This design was run with modified .lib files in place of the original ASAP7 PDK's. Gate delays, capacitances and power were changed (see the excerpt below), so these are not the results of the original ASAP7. The PDK's .lef, .gds and wire RC files are unchanged.

$ cat src/rtl/serial_link_pkg.sv
// Shared serial-link types: packet header fields and credit-count sizing helper.
package serial_link_pkg;

  localparam int unsigned MaxCredW = 16;

  typedef struct packed {
    logic [MaxCredW-1:0] credits;
    logic                cred_only;
  } link_hdr_t;

  // Bits needed to count 0..num_credits inclusive.
  function automatic int unsigned cred_width(input int unsigned num_credits);
    return $clog2(num_credits + 1);
  endfunction

endpackage

$ cat src/rtl/serial_link_rx_fifo.sv
// Ring buffer of arbitrary depth (not restricted to powers of two); no fall-through.
module serial_link_rx_fifo #(
  parameter type         data_t = logic,
  parameter type         cnt_t  = logic,
  parameter int unsigned Depth  = 2
) (
  input  logic  clk_i,
  input  logic  rst_ni,
  input  logic  push_i,
  input  data_t data_i,
  input  logic  pop_i,
  output data_t data_o,
  output logic  empty_o,
  output logic  full_o,
  output cnt_t  fill_o
);

  localparam int unsigned PtrW = (Depth > 1) ? $clog2(Depth) : 1;

  data_t           mem_q [Depth];
  logic [PtrW-1:0] wptr_q, wptr_d;
  logic [PtrW-1:0] rptr_q, rptr_d;
  cnt_t            fill_q, fill_d;
  logic            do_push, do_pop;

  function automatic logic [PtrW-1:0] ptr_inc(input logic [PtrW-1:0] p);
    return (p == PtrW'(Depth - 1)) ? '0 : p + 1'b1;
  endfunction

  assign empty_o = (fill_q == '0);
  assign full_o  = (fill_q == cnt_t'(Depth));
  assign fill_o  = fill_q;
  // A pop frees the head slot in the same edge, so a full FIFO may still take a push.
  assign do_pop  = pop_i & ~empty_o;
  assign do_push = push_i & (~full_o | do_pop);
  assign data_o  = empty_o ? '0 : mem_q[rptr_q];

  always_comb begin
    wptr_d = do_push ? ptr_inc(wptr_q) : wptr_q;
    rptr_d = do_pop  ? ptr_inc(rptr_q) : rptr_q;
    fill_d = fill_q;
    if (do_push && !do_pop) begin
      fill_d = fill_q + cnt_t'(1);
    end else if (!do_push && do_pop) begin
      fill_d = fill_q - cnt_t'(1);
    end
  end

  always_ff @(posedge clk_i or negedge rst_ni) begin
    if (!rst_ni) begin
      wptr_q <= '0;
      rptr_q <= '0;
      fill_q <= '0;
    end else begin
      wptr_q <= wptr_d;
      rptr_q <= rptr_d;
      fill_q <= fill_d;
    end
  end

  always_ff @(posedge clk_i) begin
    if (do_push) begin
      mem_q[wptr_q] <= data_i;
    end
  end

endmodule

$ cat src/rtl/serial_link_credit_rx_buffer.sv
// Receive-side credit companion: forwards returned credits, buffers payloads and
// produces one credit-release strobe per cycle toward the synchronization unit.
module serial_link_credit_rx_buffer
  import serial_link_pkg::*;
#(
  parameter type  data_t          = logic,
  parameter type  credit_t        = logic,
  parameter int   NumCredits      = -1,
  parameter logic CredOnlyPktMode = 1'b0
) (
  input  logic    clk_i,
  input  logic    rst_ni,
  input  data_t   rx_data_i,
  input  credit_t rx_credits_i,
  input  logic    rx_cred_only_i,
  input  logic    rx_valid_i,
  output logic    rx_ready_o,
  output credit_t credits_received_o,
  output logic    receive_cred_o,
  output data_t   data_o,
  output logic    valid_o,
  input  logic    ready_i,
  output logic    release_o,
  output credit_t fill_o,
  output logic    overflow_o
);

  localparam int unsigned Depth = (NumCredits < 2) ? 32'd2 : unsigned'(NumCredits);

  link_hdr_t hdr;
  credit_t   cred_q, cred_d;
  logic      rcv_q, rcv_d;
  credit_t   pend_q, pend_d;
  logic      ovf_q;
  logic      push, pop, full, empty, ovf_evt;
  logic      pend_inc, pend_dec;

  assign hdr = '{credits: MaxCredW'(rx_credits_i), cred_only: rx_cred_only_i};

  assign rx_ready_o = 1'b1;
  assign push       = rx_valid_i & ~hdr.cred_only;
  assign valid_o    = ~empty;
  assign pop        = valid_o & ready_i;
  assign ovf_evt    = push & full & ~pop;

  serial_link_rx_fifo #(
    .data_t (data_t),
    .cnt_t  (credit_t),
    .Depth  (Depth)
  ) u_fifo (
    .clk_i   (clk_i),
    .rst_ni  (rst_ni),
    .push_i  (push),
    .data_i  (rx_data_i),
    .pop_i   (pop),
    .data_o  (data_o),
    .empty_o (empty),
    .full_o  (full),
    .fill_o  (fill_o)
  );

  // Credit forwarding ignores FIFO state entirely, overflow included.
  assign rcv_d = rx_valid_i & (hdr.credits != '0);
  assign cred_d = rcv_d ? rx_credits_i : cred_q;

  // Pops own the release strobe; pending credits drain only in pop-free cycles.
  assign pend_inc  = rx_valid_i & hdr.cred_only & ~CredOnlyPktMode;
  assign pend_dec  = (pend_q != '0) & ~pop;
  assign release_o = pop | (pend_q != '0);

  always_comb begin
    pend_d = pend_q;
    if (pend_inc && !pend_dec) begin
      pend_d = pend_q + credit_t'(1);
    end else if (!pend_inc && pend_dec) begin
      pend_d = pend_q - credit_t'(1);
    end
  end

  always_ff @(posedge clk_i or negedge rst_ni) begin
    if (!rst_ni) begin
      cred_q <= '0;
      rcv_q  <= 1'b0;
      pend_q <= '0;
      ovf_q  <= 1'b0;
    end else begin
      cred_q <= cred_d;
      rcv_q  <= rcv_d;
      pend_q <= pend_d;
      ovf_q  <= ovf_q | ovf_evt;
    end
  end

  assign credits_received_o = cred_q;
  assign receive_cred_o     = rcv_q;
  assign overflow_o         = ovf_q;

  a_params: assert property (@(posedge clk_i)
    (NumCredits >= 2) && ($bits(credit_t) >= cred_width(NumCredits)))
    else $error("NumCredits must be >= 2 and credit_t must hold 0..NumCredits");

  a_credit_budget: assert property (@(posedge clk_i) disable iff (!rst_ni)
    (int'(fill_o) + int'(pend_q)) <= NumCredits)
    else $error("buffered payloads plus pending releases exceed NumCredits");

  a_pending_sat: assert property (@(posedge clk_i) disable iff (!rst_ni)
    !((pend_q == credit_t'(NumCredits)) && pend_inc && !pend_dec))
    else $error("pending release counter incremented beyond NumCredits");

  c_overflow: cover property (@(posedge clk_i) disable iff (!rst_ni) ovf_evt);

endmodule

$ cat config.mk
export PLATFORM = asap7
export DESIGN_NAME = serial_link_credit_rx_buffer
export DESIGN_NICKNAME = d
export VERILOG_FILES = /design/src/rtl/serial_link_pkg.sv /design/src/rtl/serial_link_rx_fifo.sv /design/src/rtl/serial_link_credit_rx_buffer.sv
export SDC_FILE = /design/constraint.sdc
export NUM_CORES = 1
export LEC_CHECK = 0
export ABC_AREA = 1
export BUFFER_PORTS_ARGS = -buffer_cell BUFx4_ASAP7_75t_R
export CAP_MARGIN = 20
export CELL_PAD_IN_SITES_DETAIL_PLACEMENT = 1
export CELL_PAD_IN_SITES_GLOBAL_PLACEMENT = 1
export CORE_UTILIZATION = 42
export CORNER = TC
export CTS_BUF_LIST = BUFx2_ASAP7_75t_R
export DETAILED_ROUTE_END_ITERATION = 10
export HOLD_SLACK_MARGIN = 3.0
export PLACE_DENSITY_LB_ADDON = 0.15
export SYNTH_ARGS = -nofsm -noshare
export SYNTH_HDL_FRONTEND = slang
export SYNTH_SLANG_ARGS = --single-unit
export TC_NLDM_LIB_FILES = /design/modified/asap7sc7p5t_AO_RVT_TT_nldm_211120.lib /design/modified/asap7sc7p5t_INVBUF_RVT_TT_nldm_220122.lib /design/modified/asap7sc7p5t_OA_RVT_TT_nldm_211120.lib /design/modified/asap7sc7p5t_SIMPLE_RVT_TT_nldm_211120.lib /design/modified/asap7sc7p5t_SEQ_RVT_TT_nldm_220123.lib
$ cat constraint.sdc
# times in ps, capacitances in fF
create_clock -name clk_i -period 230 [get_ports clk_i]
set_input_delay 34.5 -clock clk_i [delete_from_list [all_inputs] [get_ports clk_i]]
set_output_delay 34.5 -clock clk_i [all_outputs]
set_load 3 [all_outputs]
$ cat asap7_excerpts/config.mk
# From asap7/config.mk (excerpt)
# A value set with ?= is a default, which the design's own settings replace.
export DONT_USE_CELLS          = *x1p*_ASAP7* *xp*_ASAP7*
export DONT_USE_CELLS          += SDF* ICG*
export MIN_ROUTING_LAYER       ?= M2
export MIN_CLK_ROUTING_LAYER   ?= M4
export MAX_ROUTING_LAYER       ?= M7
$ cat asap7_excerpts/tech.lef
# From asap7/lef/asap7_tech_1x_201209.lef (excerpt)
LAYER M2
  TYPE ROUTING ;
  DIRECTION HORIZONTAL ;
  WIDTH 0.018 ;
  PITCH 0.045 0.036 ;
END M2
LAYER M3
  TYPE ROUTING ;
  DIRECTION VERTICAL ;
  PITCH 0.036 ;
  WIDTH 0.018 ;
END M3
LAYER M4
  TYPE ROUTING ;
  DIRECTION HORIZONTAL ;
  PITCH 0.048 ;
  WIDTH 0.024 ;
END M4
LAYER M5
  TYPE ROUTING ;
  DIRECTION VERTICAL ;
  PITCH 0.048 ;
  WIDTH 0.024 ;
END M5
LAYER M6
  TYPE ROUTING ;
  DIRECTION HORIZONTAL ;
  PITCH 0.064 ;
  WIDTH 0.032 ;
END M6
LAYER M7
  TYPE ROUTING ;
  DIRECTION VERTICAL ;
  PITCH 0.064 ;
  WIDTH 0.032 ;
  TYPE ROUTING ;
  DIRECTION VERTICAL ;
END M7
# From asap7/lef/asap7sc7p5t_28_R_1x_220121a.lef (excerpt)
SITE asap7sc7p5t
  CLASS CORE ;
  SIZE 0.054 BY 0.270 ;
END asap7sc7p5t
$ cat asap7_excerpts/setRC.tcl
# From asap7/setRC.tcl (excerpt)
# Resistance in kohm and capacitance in fF, per um of wire. Final timing uses extracted values instead.
set_layer_rc -layer M2 -resistance 4.62311E-02 -capacitance 1.84542E-01
set_layer_rc -layer M3 -resistance 3.63251E-02 -capacitance 1.53955E-01
set_layer_rc -layer M4 -resistance 2.03083E-02 -capacitance 1.89434E-01
set_layer_rc -layer M5 -resistance 1.93005E-02 -capacitance 1.71593E-01
set_layer_rc -layer M6 -resistance 1.18619E-02 -capacitance 1.76146E-01
set_layer_rc -layer M7 -resistance 1.25311E-02 -capacitance 1.47030E-01
set_wire_rc -signal -resistance 3.23151E-02 -capacitance 1.73323E-01
set_wire_rc -clock -resistance 5.13971E-02 -capacitance 1.44549E-01
$ cat asap7_excerpts/modified/cells.lib
/* modified .lib (not the original values) */
/* Excerpt of the modified library that the flow read. It holds, for a selection of cell families,
   the type with the most total area after synthesis of the first run. Some cells of the worst setup
   path after synthesis of the first run are included. Delay tables are given for some arcs of that
   path, cut to the rows and columns near its slews and loads. Further tables are examples, with
   their first few index points only. Units and nominal conditions, the same in each file, are given
   once. Other cells, attributes and tables are omitted. */
/* /design/modified/asap7sc7p5t_AO_RVT_TT_nldm_211120.lib (modified) */
library (asap7sc7p5t_AO_RVT_TT_nldm_211120) {
  delay_model : table_lookup;
  capacitive_load_unit (1,ff);
  leakage_power_unit : "1pW";
  time_unit : "1ps";
  voltage_unit : "1V";
  input_threshold_pct_fall : 50;
  input_threshold_pct_rise : 50;
  nom_voltage : 0.7;
  output_threshold_pct_fall : 50;
  output_threshold_pct_rise : 50;
  slew_lower_threshold_pct_fall : 10;
  slew_lower_threshold_pct_rise : 10;
  slew_upper_threshold_pct_fall : 90;
  slew_upper_threshold_pct_rise : 90;
  lu_table_template (delay_template_7x7_x1) {
    variable_1 : input_net_transition;
    variable_2 : total_output_net_capacitance;
  }
  power_lut_template (power_template_7x7_x1) {
    variable_1 : input_transition_time;
    variable_2 : total_output_net_capacitance;
  }
  cell (AOI21x1_ASAP7_75t_R) {
    area : 0.11664;
    leakage_power () {
      value : 201.865;
    }
    pin (Y) {
      direction : output;
      function : "(!A1 * !B) + (!A2 * !B)";
      timing () {
        related_pin : "A1";
        timing_sense : negative_unate;
        timing_type : combinational;
        cell_rise (delay_template_7x7_x1) {
          index_1 ("5, 10");
          index_2 ("0.36, 0.72, 1.44");
          values ( \
            "7.89503, 9.3715, 12.2085", \
            "9.10013, 10.5626, 13.4166" \
          );
        }
      }
      internal_power () {
        related_pin : "B";
        when : "(!A1 * !A2)";
        rise_power (power_template_7x7_x1) {
          index_1 ("5, 10");
          index_2 ("0.36, 0.72, 1.44");
          values ( \
            "0.159804, 0.162291, 0.165325", \
            "0.156185, 0.159277, 0.162075" \
          );
        }
      }
    }
    pin (A1) {
      direction : input;
      capacitance : 0.867766;
    }
    pin (A2) {
      direction : input;
      capacitance : 0.751365;
    }
    pin (B) {
      direction : input;
      capacitance : 0.884809;
    }
  }
}
/* /design/modified/asap7sc7p5t_INVBUF_RVT_TT_nldm_220122.lib (modified) */
library (asap7sc7p5t_INVBUF_RVT_TT_nldm_211120) {
  lu_table_template (delay_template_7x7_x1) {
    variable_1 : input_net_transition;
    variable_2 : total_output_net_capacitance;
  }
  cell (BUFx12f_ASAP7_75t_R) {
    area : 0.26244;
    leakage_power () {
      value : 2095.48;
    }
    pin (Y) {
      direction : output;
      function : "A";
      timing () {
        related_pin : "A";
        timing_sense : positive_unate;
        timing_type : combinational;
        cell_fall (delay_template_7x7_x1) {
          index_1 ("20, 40, 80");
          index_2 ("5.76, 11.52");
          values ( \
            "26.3794, 29.2565", \
            "33.6583, 36.6304", \
            "43.6249, 46.8396" \
          );
        }
      }
    }
    pin (A) {
      direction : input;
      capacitance : 2.38974;
    }
  }
  cell (INVx11_ASAP7_75t_R) {
    area : 0.18954;
    pin (Y) {
      direction : output;
      function : "!A";
      timing () {
        related_pin : "A";
        timing_sense : negative_unate;
        timing_type : combinational;
        cell_rise (delay_template_7x7_x1) {
          index_1 ("10, 20");
          index_2 ("5.76, 11.52, 23.04");
          values ( \
            "12.2406, 15.7757, 22.3596", \
            "15.9088, 20.6621, 27.9906" \
          );
        }
      }
    }
    pin (A) {
      direction : input;
      capacitance : 4.81295;
    }
  }
  cell (INVx1_ASAP7_75t_R) {
    area : 0.04374;
    leakage_power () {
      value : 67.5296;
    }
    pin (Y) {
      direction : output;
      function : "!A";
    }
    pin (A) {
      direction : input;
      capacitance : 0.471145;
    }
  }
}
/* /design/modified/asap7sc7p5t_OA_RVT_TT_nldm_211120.lib (modified) */
library (asap7sc7p5t_OA_RVT_TT_nldm_211120) {
  lu_table_template (delay_template_7x7_x1) {
    variable_1 : input_net_transition;
    variable_2 : total_output_net_capacitance;
  }
  cell (OAI21x1_ASAP7_75t_R) {
    area : 0.11664;
    leakage_power () {
      value : 298.381;
    }
    pin (Y) {
      direction : output;
      function : "(!A1 * !A2) + (!B)";
      timing () {
        related_pin : "A1";
        timing_sense : negative_unate;
        timing_type : combinational;
        cell_rise (delay_template_7x7_x1) {
          index_1 ("5, 10");
          index_2 ("0.72, 1.44, 2.88");
          values ( \
            "12.7079, 16.2131, 23.1698", \
            "14.5738, 18.1142, 25.1148" \
          );
        }
      }
    }
    pin (A1) {
      direction : input;
      capacitance : 0.789804;
    }
    pin (A2) {
      direction : input;
      capacitance : 0.676273;
    }
    pin (B) {
      direction : input;
      capacitance : 0.88799;
    }
  }
}
/* /design/modified/asap7sc7p5t_SIMPLE_RVT_TT_nldm_211120.lib (modified) */
library (asap7sc7p5t_SIMPLE_RVT_TT_nldm_211120) {
  lu_table_template (delay_template_7x7_x1) {
    variable_1 : input_net_transition;
    variable_2 : total_output_net_capacitance;
  }
  power_lut_template (power_template_7x7_x1) {
    variable_1 : input_transition_time;
    variable_2 : total_output_net_capacitance;
  }
  cell (AND2x2_ASAP7_75t_R) {
    area : 0.08748;
    leakage_power () {
      value : 320.542;
    }
    pin (Y) {
      direction : output;
      function : "(A * B)";
      timing () {
        related_pin : "A";
        timing_sense : positive_unate;
        timing_type : combinational;
        cell_rise (delay_template_7x7_x1) {
          index_1 ("5, 10");
          index_2 ("1.44, 2.88");
          values ( \
            "25.1156, 29.7469", \
            "26.6812, 31.2986" \
          );
        }
      }
    }
    pin (A) {
      direction : input;
      capacitance : 0.449493;
    }
    pin (B) {
      direction : input;
      capacitance : 0.489479;
    }
  }
  cell (NAND2x1_ASAP7_75t_R) {
    area : 0.08748;
    leakage_power () {
      value : 216.228;
    }
    pin (Y) {
      direction : output;
      function : "(!A) + (!B)";
      timing () {
        related_pin : "B";
        timing_sense : negative_unate;
        timing_type : combinational;
        cell_rise (delay_template_7x7_x1) {
          index_1 ("10, 20");
          index_2 ("2.88, 5.76");
          values ( \
            "22.2795, 35.7929", \
            "26.5023, 39.956" \
          );
        }
      }
    }
    pin (A) {
      direction : input;
      capacitance : 0.950576;
    }
    pin (B) {
      direction : input;
      capacitance : 0.950718;
    }
  }
  cell (NAND2x2_ASAP7_75t_R) {
    area : 0.1458;
    pin (Y) {
      direction : output;
      function : "(!A) + (!B)";
      timing () {
        related_pin : "B";
        timing_sense : negative_unate;
        timing_type : combinational;
        cell_fall (delay_template_7x7_x1) {
          index_1 ("10, 20");
          index_2 ("2.88, 5.76, 11.52");
          values ( \
            "12.249, 17.1781, 26.8637", \
            "15.5313, 20.921, 30.5143" \
          );
        }
      }
    }
    pin (A) {
      direction : input;
      capacitance : 1.84517;
    }
    pin (B) {
      direction : input;
      capacitance : 1.95794;
    }
  }
  cell (NOR3x1_ASAP7_75t_R) {
    area : 0.16038;
    leakage_power () {
      value : 165.824;
    }
    pin (Y) {
      direction : output;
      function : "(!A * !B * !C)";
      timing () {
        related_pin : "A";
        timing_sense : negative_unate;
        timing_type : combinational;
        cell_rise (delay_template_7x7_x1) {
          index_1 ("5, 10, 20");
          index_2 ("0.72, 1.44, 2.88");
          values ( \
            "7.42231, 9.84239, 14.5433", \
            "8.51318, 11.0004, 15.6664", \
            "10.4546, 13.3149, 18.0008" \
          );
        }
      }
      internal_power () {
        related_pin : "C";
        rise_power (power_template_7x7_x1) {
          index_1 ("5, 10");
          index_2 ("0.72, 1.44");
          values ( \
            "0.578142, 0.578971", \
            "0.57522, 0.577226" \
          );
        }
      }
    }
    pin (A) {
      direction : input;
      capacitance : 1.21057;
    }
    pin (B) {
      direction : input;
      capacitance : 1.17595;
    }
    pin (C) {
      direction : input;
      capacitance : 1.13638;
    }
  }
  cell (TIEHIx1_ASAP7_75t_R) {
    area : 0.04374;
    leakage_power () {
      value : 1.70982;
    }
    pin (H) {
      direction : output;
      function : "1";
    }
  }
  cell (XOR2x1_ASAP7_75t_R) {
    area : 0.17496;
    leakage_power () {
      value : 429.331;
    }
    pin (Y) {
      direction : output;
      function : "(A * !B) + (!A * B)";
      timing () {
        related_pin : "A";
        timing_sense : positive_unate;
        timing_type : combinational;
        when : "!B";
        cell_rise (delay_template_7x7_x1) {
          index_1 ("5, 10, 20");
          index_2 ("0.72, 1.44");
          values ( \
            "17.3614, 20.5457", \
            "19.0884, 22.2103", \
            "22.3352, 25.4259" \
          );
        }
      }
    }
    pin (A) {
      direction : input;
      capacitance : 1.15444;
    }
    pin (B) {
      direction : input;
      capacitance : 1.15716;
    }
  }
}
/* /design/modified/asap7sc7p5t_SEQ_RVT_TT_nldm_220123.lib (modified) */
library (asap7sc7p5t_SEQ_RVT_TT_nldm_220123) {
  lu_table_template (delay_template_7x7) {
    variable_1 : input_net_transition;
    variable_2 : total_output_net_capacitance;
  }
  power_lut_template (passive_power_template_7x1) {
    variable_1 : input_transition_time;
  }
  cell (DFFASRHQNx1_ASAP7_75t_R) {
    area : 0.37908;
    leakage_power () {
      value : 571.339;
    }
    pin (QN) {
      direction : output;
      function : "IQN";
      timing () {
        related_pin : "CLK";
        timing_sense : non_unate;
        timing_type : rising_edge;
        cell_fall (delay_template_7x7) {
          index_1 ("5, 10, 20");
          index_2 ("0.72, 1.44, 2.88, 5.76");
          values ( \
            "54.409, 60.4583, 69.9047, 83.8711", \
            "56.1889, 62.2522, 71.7032, 85.6695", \
            "59.6806, 65.7456, 75.1984, 89.1672" \
          );
        }
      }
    }
    pin (CLK) {
      direction : input;
      capacitance : 0.476786;
      internal_power () {
        when : "(!D * !RESETN * !SETN * !QN)";
        rise_power (passive_power_template_7x1) {
          index_1 ("5, 10");
          values ( \
            "0.202931, 0.200722" \
          );
        }
      }
    }
    pin (D) {
      direction : input;
      capacitance : 0.578529;
    }
    pin (RESETN) {
      direction : input;
      capacitance : 0.761984;
    }
    pin (SETN) {
      direction : input;
      capacitance : 1.11183;
    }
    ff (IQN,IQNN) {
      clear : "!SETN";
      clocked_on : "CLK";
      next_state : "!D";
      preset : "!RESETN";
    }
  }
}
Results with the modified .lib:
# [The excerpt's cells in the synthesized netlist of the first run]
[synth_cells_by_type] cell_type="DFFASRHQNx1" n=7 area_um2=2.654
[synth_cells_by_type] cell_type="AOI21x1" n=6 area_um2=0.700
[synth_cells_by_type] cell_type="NOR3x1" n=3 area_um2=0.481
[synth_cells_by_type] cell_type="INVx1" n=10 area_um2=0.437
[synth_cells_by_type] cell_type="XOR2x1" n=2 area_um2=0.350
[synth_cells_by_type] cell_type="BUFx12f" n=1 area_um2=0.262
[synth_cells_by_type] cell_type="INVx11" n=1 area_um2=0.190
[synth_cells_by_type] cell_type="NAND2x1" n=2 area_um2=0.175
[synth_cells_by_type] cell_type="NAND2x2" n=1 area_um2=0.146
[synth_cells_by_type] cell_type="OAI21x1" n=1 area_um2=0.117
[synth_cells_by_type] cell_type="AND2x2" n=1 area_um2=0.087
[synth_cells_by_type] cell_type="TIEHIx1" n=1 area_um2=0.044
[synth_cells_by_type] cell_type="other types (5)" n=11 area_um2=1.487
[synth_cells_by_type] cell_type="total" n=47 area_um2=7.130

# [Cell delays on the worst setup path before layout of the first run]
# Ideal clock, no wire load.
[synth_launch] path_kind="flip-flop to output port" launch_clk_at_ps=0.0
[synth_arcs] cell_type="DFFASRHQNx1" arc="CLK -> QN" edges="rise -> fall" input_slew_ps=0.0 output_load_fF=2.39 arc_delay_ps=64.9
[synth_arcs] cell_type="BUFx12f" arc="A -> Y" edges="fall -> fall" input_slew_ps=36.0 output_load_fF=10.12 arc_delay_ps=34.4
[synth_arcs] cell_type="INVx11" arc="A -> Y" edges="fall -> rise" input_slew_ps=14.9 output_load_fF=6.39 arc_delay_ps=14.5
[synth_arcs] cell_type="NAND2x2" arc="B -> Y" edges="rise -> fall" input_slew_ps=15.4 output_load_fF=3.03 arc_delay_ps=14.3
[synth_arcs] cell_type="NAND2x1" arc="B -> Y" edges="fall -> rise" input_slew_ps=17.1 output_load_fF=3.00 arc_delay_ps=25.8
[synth_path_end] arrival_ps=153.9 required_ps=195.5 slack_ps=41.6

Results with the modified .lib:
==> impl_metrics.json, run 1 <==
{
  "crit_end": "data_o",
  "cts_tree": "done",
  "vias": 437,
  "die_w_um": 6.12,
  "grt_setup_unrepaired": "yes",
  "die_area_um2": 37.5,
  "startpoint_type": "flip-flop",
  "rows": 14,
  "portBuffers": 13,
  "worstMarginPinSlew_ps": 66.7,
  "clock-root-buffer": "BUFx2",
  "firstDrtPassIters": 1,
  "ant_nets": 0,
  "core_region_area_um2": 15.3,
  "rrSetupSlack_ps": 22,
  "synth-seq-area-share_pct": 45.4,
  "syn_area_um2": 7.13,
  "violations": "negative setup slack",
  "grt_overflow": 0,
  "fin_skew_ps": 2.04,
  "htree_num_levels": 1,
  "hold_class": "primary input to async pin",
  "grt_pass1_vias": 489,
  "wire_per_inst_um": 1.18,
  "status": "complete, but fails checks",
  "r2r_end": "u_fifo.wptr_q",
  "reg2reg_depth": 3,
  "drt_iter0_drc": 0,
  "diodes": 0,
  "clkPwrFrac_pct": 34.1,
  "synthTopCellsByArea": "DFFASRHQNx1 37%, AOI21x1 9.8%, DFFHQNx1 8.2%, NOR3x1 6.7%, INVx1 6.1%",
  "pin_count": 15,
  "cp.arrival_ps": 219,
  "fin_ws_ps": -23.1,
  "synth_cell_types": 17,
  "power.static_leakage_nw": 16.4,
  "cellInternalPower_mw": 0.0484,
  "drt_drc_violations_left": 0,
  "fmax_ghz": 3.95,
  "cts_buffer_depth": 2,
  "grt_pass1_wl_um": 212,
  "startpoint": "u_fifo.fill_o",
  "fin_tns_setup_ps": -47.1,
  "die_y_um": 6.12,
  "min_period_over_period_pct": 110,
  "syn_area_per_cell_um2": 0.152,
  "peakVddDrop_mv": 1.71,
  "worst-path-max-fanout": 4,
  "slew_headroom_pct": 79.2,
  "synth_top_area_cell": "DFFASRHQNx1",
  "via_per_inst": 4.41,
  "design_area_um2": 9.77,
  "p_total_mw": 0.0773,
  "place_ws_ps": 22.7,
  "swShare_pct": 37.3,
  "maxCapViolations": 0,
  "place_congestion": 0.494,
  "placed_cell_area_um2": 9.26,
  "hold_violations": 0,
  "area_delta_synth_final_pct": 37.0,
  "clock_latency_ps": 47,
  "p_comb_share_pct": 18.9,
  "track_usage_pct": 4.81,
  "pwr_density_cell_nw_per_um2": 7920,
  "start_util_pct": 46.6,
  "post-dp-hpwl_um": 90.2,
  "clkTransAtPathRegs_ps": 23,
  "synth_seq_cells": 9,
  "syn_inst": 47,
  "cts_num_sinks": 9,
  "cts_buffers": 3,
  "drv_slew": 0,
  "grt_max_degree": 8,
  "r2r_start": "u_fifo.fill_o",
  "p_sw_mw": 0.0289,
  "drive_above_1_share_pct": 33.8,
  "yosysTopAreaCellShare_pct": 37.2,
  "path_class": "flip-flop to primary output",
  "endpoint_kind": "primary output",
  "nets": 79,
  "cp.required_ps": 196,
  "fin_crit_ps": 253,
  "power_frac_seq_pct": 47.0,
  "wl_um": 117,
  "setup_viol": 4,
  "ys_warn_count": 1
}
## layout make-up
class | instances | area [um^2]
inverter | 11 | 0.627
sequential | 9 | 3.24
clock inverter | 1 | 0.0437
timing repair buffer | 16 | 1.66
fill | 115 | 5.54
multi-input combinational | 23 | 2.81
tie | 8 | 0.350
tap | 28 | 0.816
clock buffer | 3 | 0.219
## routing by layer
| metal | GRT usage (%) | routed length (um) |
|---|---|---|
| M4 | 2.72 | 11 |
| M7 | 0 | 0 |
| M2 | 8.86 | 39 |
| M6 | 0 | 0 |
| M3 | 10.2 | 62 |
| M5 | 1.82 | 4 |
## stage by stage
step / utilization (%) / hold slack (ps) / std cells
2_1_floorplan: - / 12.5 / 54
3_3_place_gp: 60.5 / 40.0 / 93
3_5_place_dp: 60.5 / 40.0 / 93
4_1_cts: 63.8 / 3.55 / 99
5_1_grt: 63.8 / 4.23 / 99
6_report: 63.8 / 4.69 / 99
## kinds of logic (layout without fill, tap and decap cells)
logic type / count (synthesis) / after routing / synth area share [%]
buffers and inverters: 14 / 31 / 14.5
xor gates and xnor gates: 4 / 4 / 9.41
AOI/OAI and AO/OA: 8 / 8 / 12.7
other: 1 / 8 / 0.613
DFF: 9 / 9 / 45.4
and+or+nand+nor: 11 / 11 / 17.4
## worst min-delay path by stage
| stage | startpoint | endpoint | slack [ps] | cells after the start |
|---|---|---|---|---|
| final | rst_ni | credits_received_o | 5 | 2 |
| after global routing | rst_ni | receive_cred_o | 4 | 2 |
| after CTS | rst_ni | u_fifo.wptr_q | 4 | 2 |
| after detailed placement | rst_ni | receive_cred_o | 40 | 1 |
| after global placement | rst_ni | credits_received_o | 40 | 1 |
| after floorplan | rst_ni | credits_received_o | 12 | 0 |
## registers in the layout, summed over array words and instances, names as in the netlist
name and cells:
receive_cred_o 1, u_fifo.fill_o 1, u_fifo.rptr_q 1, credits_received_o 1, u_fifo.wptr_q 1, u_fifo.mem_q 2, overflow_o 1, pend_q 1
## critical path: stages (launching register included)
cell and delay, ps:
DFFASRHQNx1 89, INVx11 22, OAI21x1 18, AOI21x1 16, BUFx6f 25
## power groups by stage
stage / logic [mW] / registers [mW] / clock network (mW)
floorplan: 0.00937 / 0.0369 / 0
global placement: 0.0138 / 0.0373 / 0
detailed placement: 0.0141 / 0.0373 / 0
CTS: 0.0146 / 0.0365 / 0.0265
global route: 0.0157 / 0.0368 / 0.0283
finish: 0.0146 / 0.0363 / 0.0264
## synthesized netlist by cell type
cell type and n:
AND2x2 1, INVx11 1, NOR2x1 4, OAI21x1 1
XOR2x1 2, BUFx12f 1, NAND2x2 1, TIEHIx1 1
AOI21x1 6, NOR3x1 3, NAND2x1 2, INVx1 10
XOR2x2 2, AO21x1 1, BUFx2 2, DFFASRHQNx1 7
DFFHQNx1 2
## placed cells by master (no fill, tap or decap), drive strengths merged
master and n:
AND2 1, TIEHI 8, INV 12, NOR2 4, AOI21 6, DFFASRHQN 7, BUF 19, AO21 1
NOR3 3, DFFHQN 2, NAND2 3, OAI21 1, XOR2 4
## repair_timing
action	in CTS	in global routing
gates cloned	0	0
setup buffers	1	0
hold buffers	1	0
pin swaps	2	1
hold endpoints to repair	7	0
resized for setup	4	0
setup endpoints to repair	4	4
Power figures use the tool's default switching activity.
==> run 2: changes to the inputs <==
--- a/config.mk
+++ b/config.mk
@@ -15,7 +15,7 @@
 export CTS_BUF_LIST = BUFx2_ASAP7_75t_R
 export DETAILED_ROUTE_END_ITERATION = 10
 export HOLD_SLACK_MARGIN = 3.0
-export PLACE_DENSITY_LB_ADDON = 0.15
+export PLACE_DENSITY_LB_ADDON = 0.08
 export SYNTH_ARGS = -nofsm -noshare
 export SYNTH_HDL_FRONTEND = slang
 export SYNTH_SLANG_ARGS = --single-unit
Results with the modified .lib:
==> run 2 against run 1 <==
The flow still finishes with violations (negative setup slack); design area grew 1.8%; final cell count increased by 2.0%; non-clock buffer count is 2 higher; highest routed layer unchanged.
==> impl_metrics.json, run 2 (same netlist as run 1, synthesis figures left out) <==
{
  "cp.required_ps": 196,
  "track_usage_pct": 4.79,
  "worst-path-max-fanout": 4,
  "violations": "negative setup slack",
  "cp_cell_sequence": "INVx11 > OAI21x1 > AOI21x1 > BUFx6f",
  "via_per_inst": 4.30,
  "wire_per_inst_um": 1.14,
  "largest_reg_flops": 2,
  "drive_above_1_share_pct": 37.0,
  "cts_tree": "done",
  "vias": 434,
  "grt_max_degree": 7,
  "maxCapViolations": 0,
  "drt_iter0_drc": 12,
  "path_class": "flip-flop to primary output",
  "p_total_mw": 0.0796,
  "cp.arrival_ps": 218,
  "reg2reg_depth": 3,
  "grt_pass1_vias": 492,
  "critPathMaxStageDelay_ps": 88,
  "slew_headroom_pct": 79.6,
  "rows": 14,
  "worstMarginPinSlew_ps": 65.2,
  "fmax_ghz": 3.97,
  "area_delta_synth_final_pct": 39.5,
  "portBuffers": 13,
  "place_ws_ps": 22.2,
  "clock_latency_ps": 50,
  "ant_nets": 0,
  "die_area_um2": 37.5,
  "firstDrtPassIters": 2,
  "rrSetupSlack_ps": 26,
  "endpoint_kind": "primary output",
  "hold_violations": 0,
  "wl_m3_um": 61,
  "cts_num_sinks": 9,
  "die_y_um": 6.12,
  "drt_drc_violations_left": 0,
  "grt_overflow": 0,
  "clock-root-buffer": "BUFx2",
  "fin_crit_ps": 252,
  "cts_buffers": 3,
  "post-dp-hpwl_um": 101,
  "place_congestion": 0.492,
  "pwr_density_cell_nw_per_um2": 8000,
  "dr_wl_m4_um": 12,
  "fin_ws_ps": -22.0,
  "start_util_pct": 46.6,
  "htree_num_levels": 1,
  "status": "complete, but fails checks",
  "fin_skew_ps": 4.52,
  "grt_setup_unrepaired": "yes",
  "largest_register": "u_fifo.mem_q",
  "m2_length_um": 37,
  "cpMaxStageDelayCell": "DFFASRHQNx1",
  "diodes": 0,
  "clkTransAtPathRegs_ps": 26,
  "peakVddDrop_mv": 2.23,
  "hold_class": "primary input to flip-flop",
  "setup_viol": 4,
  "mostFrequentLayoutCell": "BUFx4",
  "nets": 81,
  "r2r_start": "u_fifo.fill_o",
  "core_region_area_um2": 15.3,
  "r2r_end": "u_fifo.wptr_q",
  "power.static_leakage_nw": 16.8,
  "cts_buffer_depth": 2,
  "wl_um": 115,
  "final_cell_mix": "11 x BUFx4, 10 x INVx1, 8 x TIEHIx1",
  "startpoint": "u_fifo.fill_o",
  "die_w_um": 6.12,
  "startpoint_type": "flip-flop",
  "crit_end": "data_o",
  "pin_count": 15,
  "grt_pass1_wl_um": 210,
  "drv_slew": 0,
  "min_period_over_period_pct": 110
}
[run 2: cell count changes in the layout (fill, tap and decap cells not counted)]
cell,previous run,this run
BUFx2,4,6
INVx1,11,10
INVx3,0,1
[run 2: worst max-delay path: cells and delay by family (launching register included)]
| kind | cells | cell delay (ps) |
|---|---|---|
| buffers and inverters | 2 | 47 |
| AOI/OAI and AO/OA | 2 | 33 |
| DFF | 1 | 88 |
[run 2: how the worst min path moves through the flow]
stage | startpoint | end | slack [ps] | cells past startpoint
after floorplan | rst_ni | credits_received_o | 12 | 0
after global placement | rst_ni | receive_cred_o | 40 | 1
after detailed placement | rst_ni | receive_cred_o | 40 | 1
after CTS | rx_credits_i | credits_received_o | 13 | 2
after global routing | rx_credits_i | credits_received_o | 9 | 2
final | rx_credits_i | credits_received_o | 13 | 2
[run 2: layout make-up]
class,count,area (um^2)
timing repair buffer,18,1.81
tap,28,0.816
tie,8,0.350
clock buffer,3,0.219
multi-input combinational,23,2.81
inverter,11,0.627
clock inverter,1,0.0729
fill,116,5.37
sequential,9,3.24
[run 2: what timing repair did]
action | in CTS | in global routing
setup buffers | 1 | 0
hold endpoints to repair | 7 | 0
hold buffers | 3 | 0
gates resized for setup | 4 | 0
endpoints found under the setup margin | 4 | 4
pin swaps | 2 | 1
[run 2: power breakdown]
group          internal, mW  total [mW]  switching [mW]
clock                0.0107      0.0282          0.0175
combinational       0.00591      0.0149         0.00902
sequential           0.0328      0.0364         0.00360
total                0.0494      0.0796          0.0302
[run 2: per-layer routing]
layer  track usage (%)  share of wire (%)
M4                3.19                 10
M3                9.62                 53
M2                8.12                 32
M7                   0                  0
M6                   0                  0
M5                2.79                3.5
[run 2: through the flow]
step	util [%]	hold WS, ps	TNS, ps	instances	instance area [um^2]
after floorplan	-	12.5	0	54	7.44
after global placement	60.5	40.0	0	93	9.26
after detailed placement	60.5	40.1	0	93	9.26
after CTS	65.0	13.3	-49.2	101	9.94
after global routing	65.0	9.14	-74.7	101	9.94
final	65.0	13.3	-42.9	101	9.94
==> run 3: changes to the inputs <==
--- a/config.mk
+++ b/config.mk
@@ -10,9 +10,8 @@
 export CAP_MARGIN = 20
 export CELL_PAD_IN_SITES_DETAIL_PLACEMENT = 1
 export CELL_PAD_IN_SITES_GLOBAL_PLACEMENT = 1
-export CORE_UTILIZATION = 42
+export CORE_UTILIZATION = 40
 export CORNER = TC
-export CTS_BUF_LIST = BUFx2_ASAP7_75t_R
 export DETAILED_ROUTE_END_ITERATION = 10
 export HOLD_SLACK_MARGIN = 3.0
 export PLACE_DENSITY_LB_ADDON = 0.08
Results with the modified .lib:
==> run 3 against run 2 <==
The flow still finishes with violations (negative setup slack); sequential share of layout area rose by 0.14 points; highest routed layer unchanged; critical path type unchanged; maximum frequency fell by 0.21%; die area rose by 3.3%; critical endpoint unchanged.
==> impl_metrics.json, run 3 (same netlist as run 1, synthesis figures left out) <==
{
  "die_w_um": 6.22,
  "gr-usage-m4_pct": 2.55,
  "core_region_area_um2": 16.8,
  "status": "complete, but fails checks",
  "fin_skew_ps": 2.29,
  "startpoint_type": "flip-flop",
  "slew_headroom_pct": 79.2,
  "grt_pass1_vias": 474,
  "grt-busiest-layer": "M2",
  "p_total_mw": 0.0773,
  "hold_class": "primary input to flip-flop",
  "largest_register": "u_fifo.mem_q",
  "nets": 80,
  "fin_crit_ps": 253,
  "clkTransAtPathRegs_ps": 22,
  "power.static_leakage_nw": 16.5,
  "worst-path-max-fanout": 4,
  "cts_buffer_depth": 2,
  "via_per_inst": 4.24,
  "r2r_start": "u_fifo.fill_o",
  "maxCapViolations": 0,
  "placed_cell_area_um2": 9.32,
  "fmax_ghz": 3.96,
  "cts_num_sinks": 9,
  "grt_setup_unrepaired": "yes",
  "hold_path.startpoint": "rx_credits_i",
  "portBuffers": 13,
  "vias": 432,
  "drive_above_1_share_pct": 34.7,
  "area_delta_synth_final_pct": 38.8,
  "drv_slew": 0,
  "cp.arrival_ps": 218,
  "pin_count": 15,
  "die_area_um2": 38.7,
  "cts_tree": "done",
  "start_util_pct": 42.3,
  "grt_pass1_wl_um": 192,
  "fin_ws_ps": -22.5,
  "final_cell_mix": "11 x INVx1, 11 x BUFx4, 8 x TIEHIx1",
  "design_area_um2": 9.90,
  "cp.required_ps": 196,
  "place_inst": 95,
  "drt_drc_violations_left": 0,
  "endpoint_kind": "primary output",
  "grt_use_m2_pct": 8.16,
  "setup_viol": 4,
  "worstMarginPinSlew_ps": 66.5,
  "grt_overflow": 0,
  "startpoint": "u_fifo.fill_o",
  "ant_nets": 0,
  "rrSetupSlack_ps": 23,
  "place_congestion": 0.498,
  "clock-root-buffer": "BUFx2",
  "use_m3_pct": 7.52,
  "die_y_um": 6.22,
  "drt_iter0_drc": 4,
  "largest_reg_flops": 2,
  "fin_cells": 102,
  "firstDrtPassIters": 2,
  "post-dp-hpwl_um": 88.8,
  "clock_latency_ps": 48,
  "htree_num_levels": 1,
  "fin_hold_ws_ps": 15.5,
  "cts_buffers": 3,
  "wl_um": 103,
  "hold_violations": 0,
  "grt_max_degree": 8,
  "pwr_density_cell_nw_per_um2": 7810,
  "track_usage_pct": 4.37,
  "min_period_over_period_pct": 110,
  "wire_per_inst_um": 1.01,
  "peakVddDrop_mv": 1.75,
  "utilization_pct": 58.8,
  "rows": 15,
  "violations": "negative setup slack",
  "diodes": 0,
  "path_class": "flip-flop to primary output"
}
run 3: cell type report:
type / instances / area, um^2
clock buffer: 3 / 0.219
clock inverter: 1 / 0.0437
fill: 131 / 6.94
inverter: 11 / 0.627
multi-input combinational: 23 / 2.81
sequential: 9 / 3.24
tap: 30 / 0.875
tie: 8 / 0.350
timing repair buffer: 17 / 1.74
run 3: path summary, 6_finish.rpt:
check | end | depth (start not counted)
worst min-delay path | credits_received_o | 2
worst min register to register | u_fifo.rptr_q | 1
worst max-delay path | data_o | 4
max in group asynchronous | u_fifo.fill_o | 3
worst max register to register | u_fifo.wptr_q | 3
min in group asynchronous | u_fifo.rptr_q | 3
run 3: through the flow:
stage	worst slack [ps]	TNS, ps
5_1_grt	-30.0	-76.3
2_1_floorplan	41.6	0
6_report	-22.5	-47.5
4_1_cts	-23.7	-52.2
3_3_place_gp	24.2	0
3_5_place_dp	22.2	0
run 3: per-layer routing:
layer  routed length [um]  vias up
M1                      -      175
M2                     36      221
M3                     44       26
M4                     13       10
M5                      8        0
M6                      0        0
M7                      0        -
run 3: repair_timing:
action | in CTS | in global routing
hold buffers | 1 | 1
hold endpoints to repair | 7 | 7
setup endpoints to repair | 4 | 4
resized for setup | 4 | 0
pin swaps | 2 | 1
setup buffers | 1 | 0
run 3: worst max-delay path: stages (launching register included):
cell         delay [ps]
DFFASRHQNx1          89
INVx11               22
OAI21x1              17
AOI21x1              16
BUFx6f               25
run 3: power by group:
part / switching [mW] / internal (mW) / total, mW
registers: 0.00347 / 0.0329 / 0.0363
clock network: 0.0163 / 0.00998 / 0.0263
logic: 0.00889 / 0.00576 / 0.0147
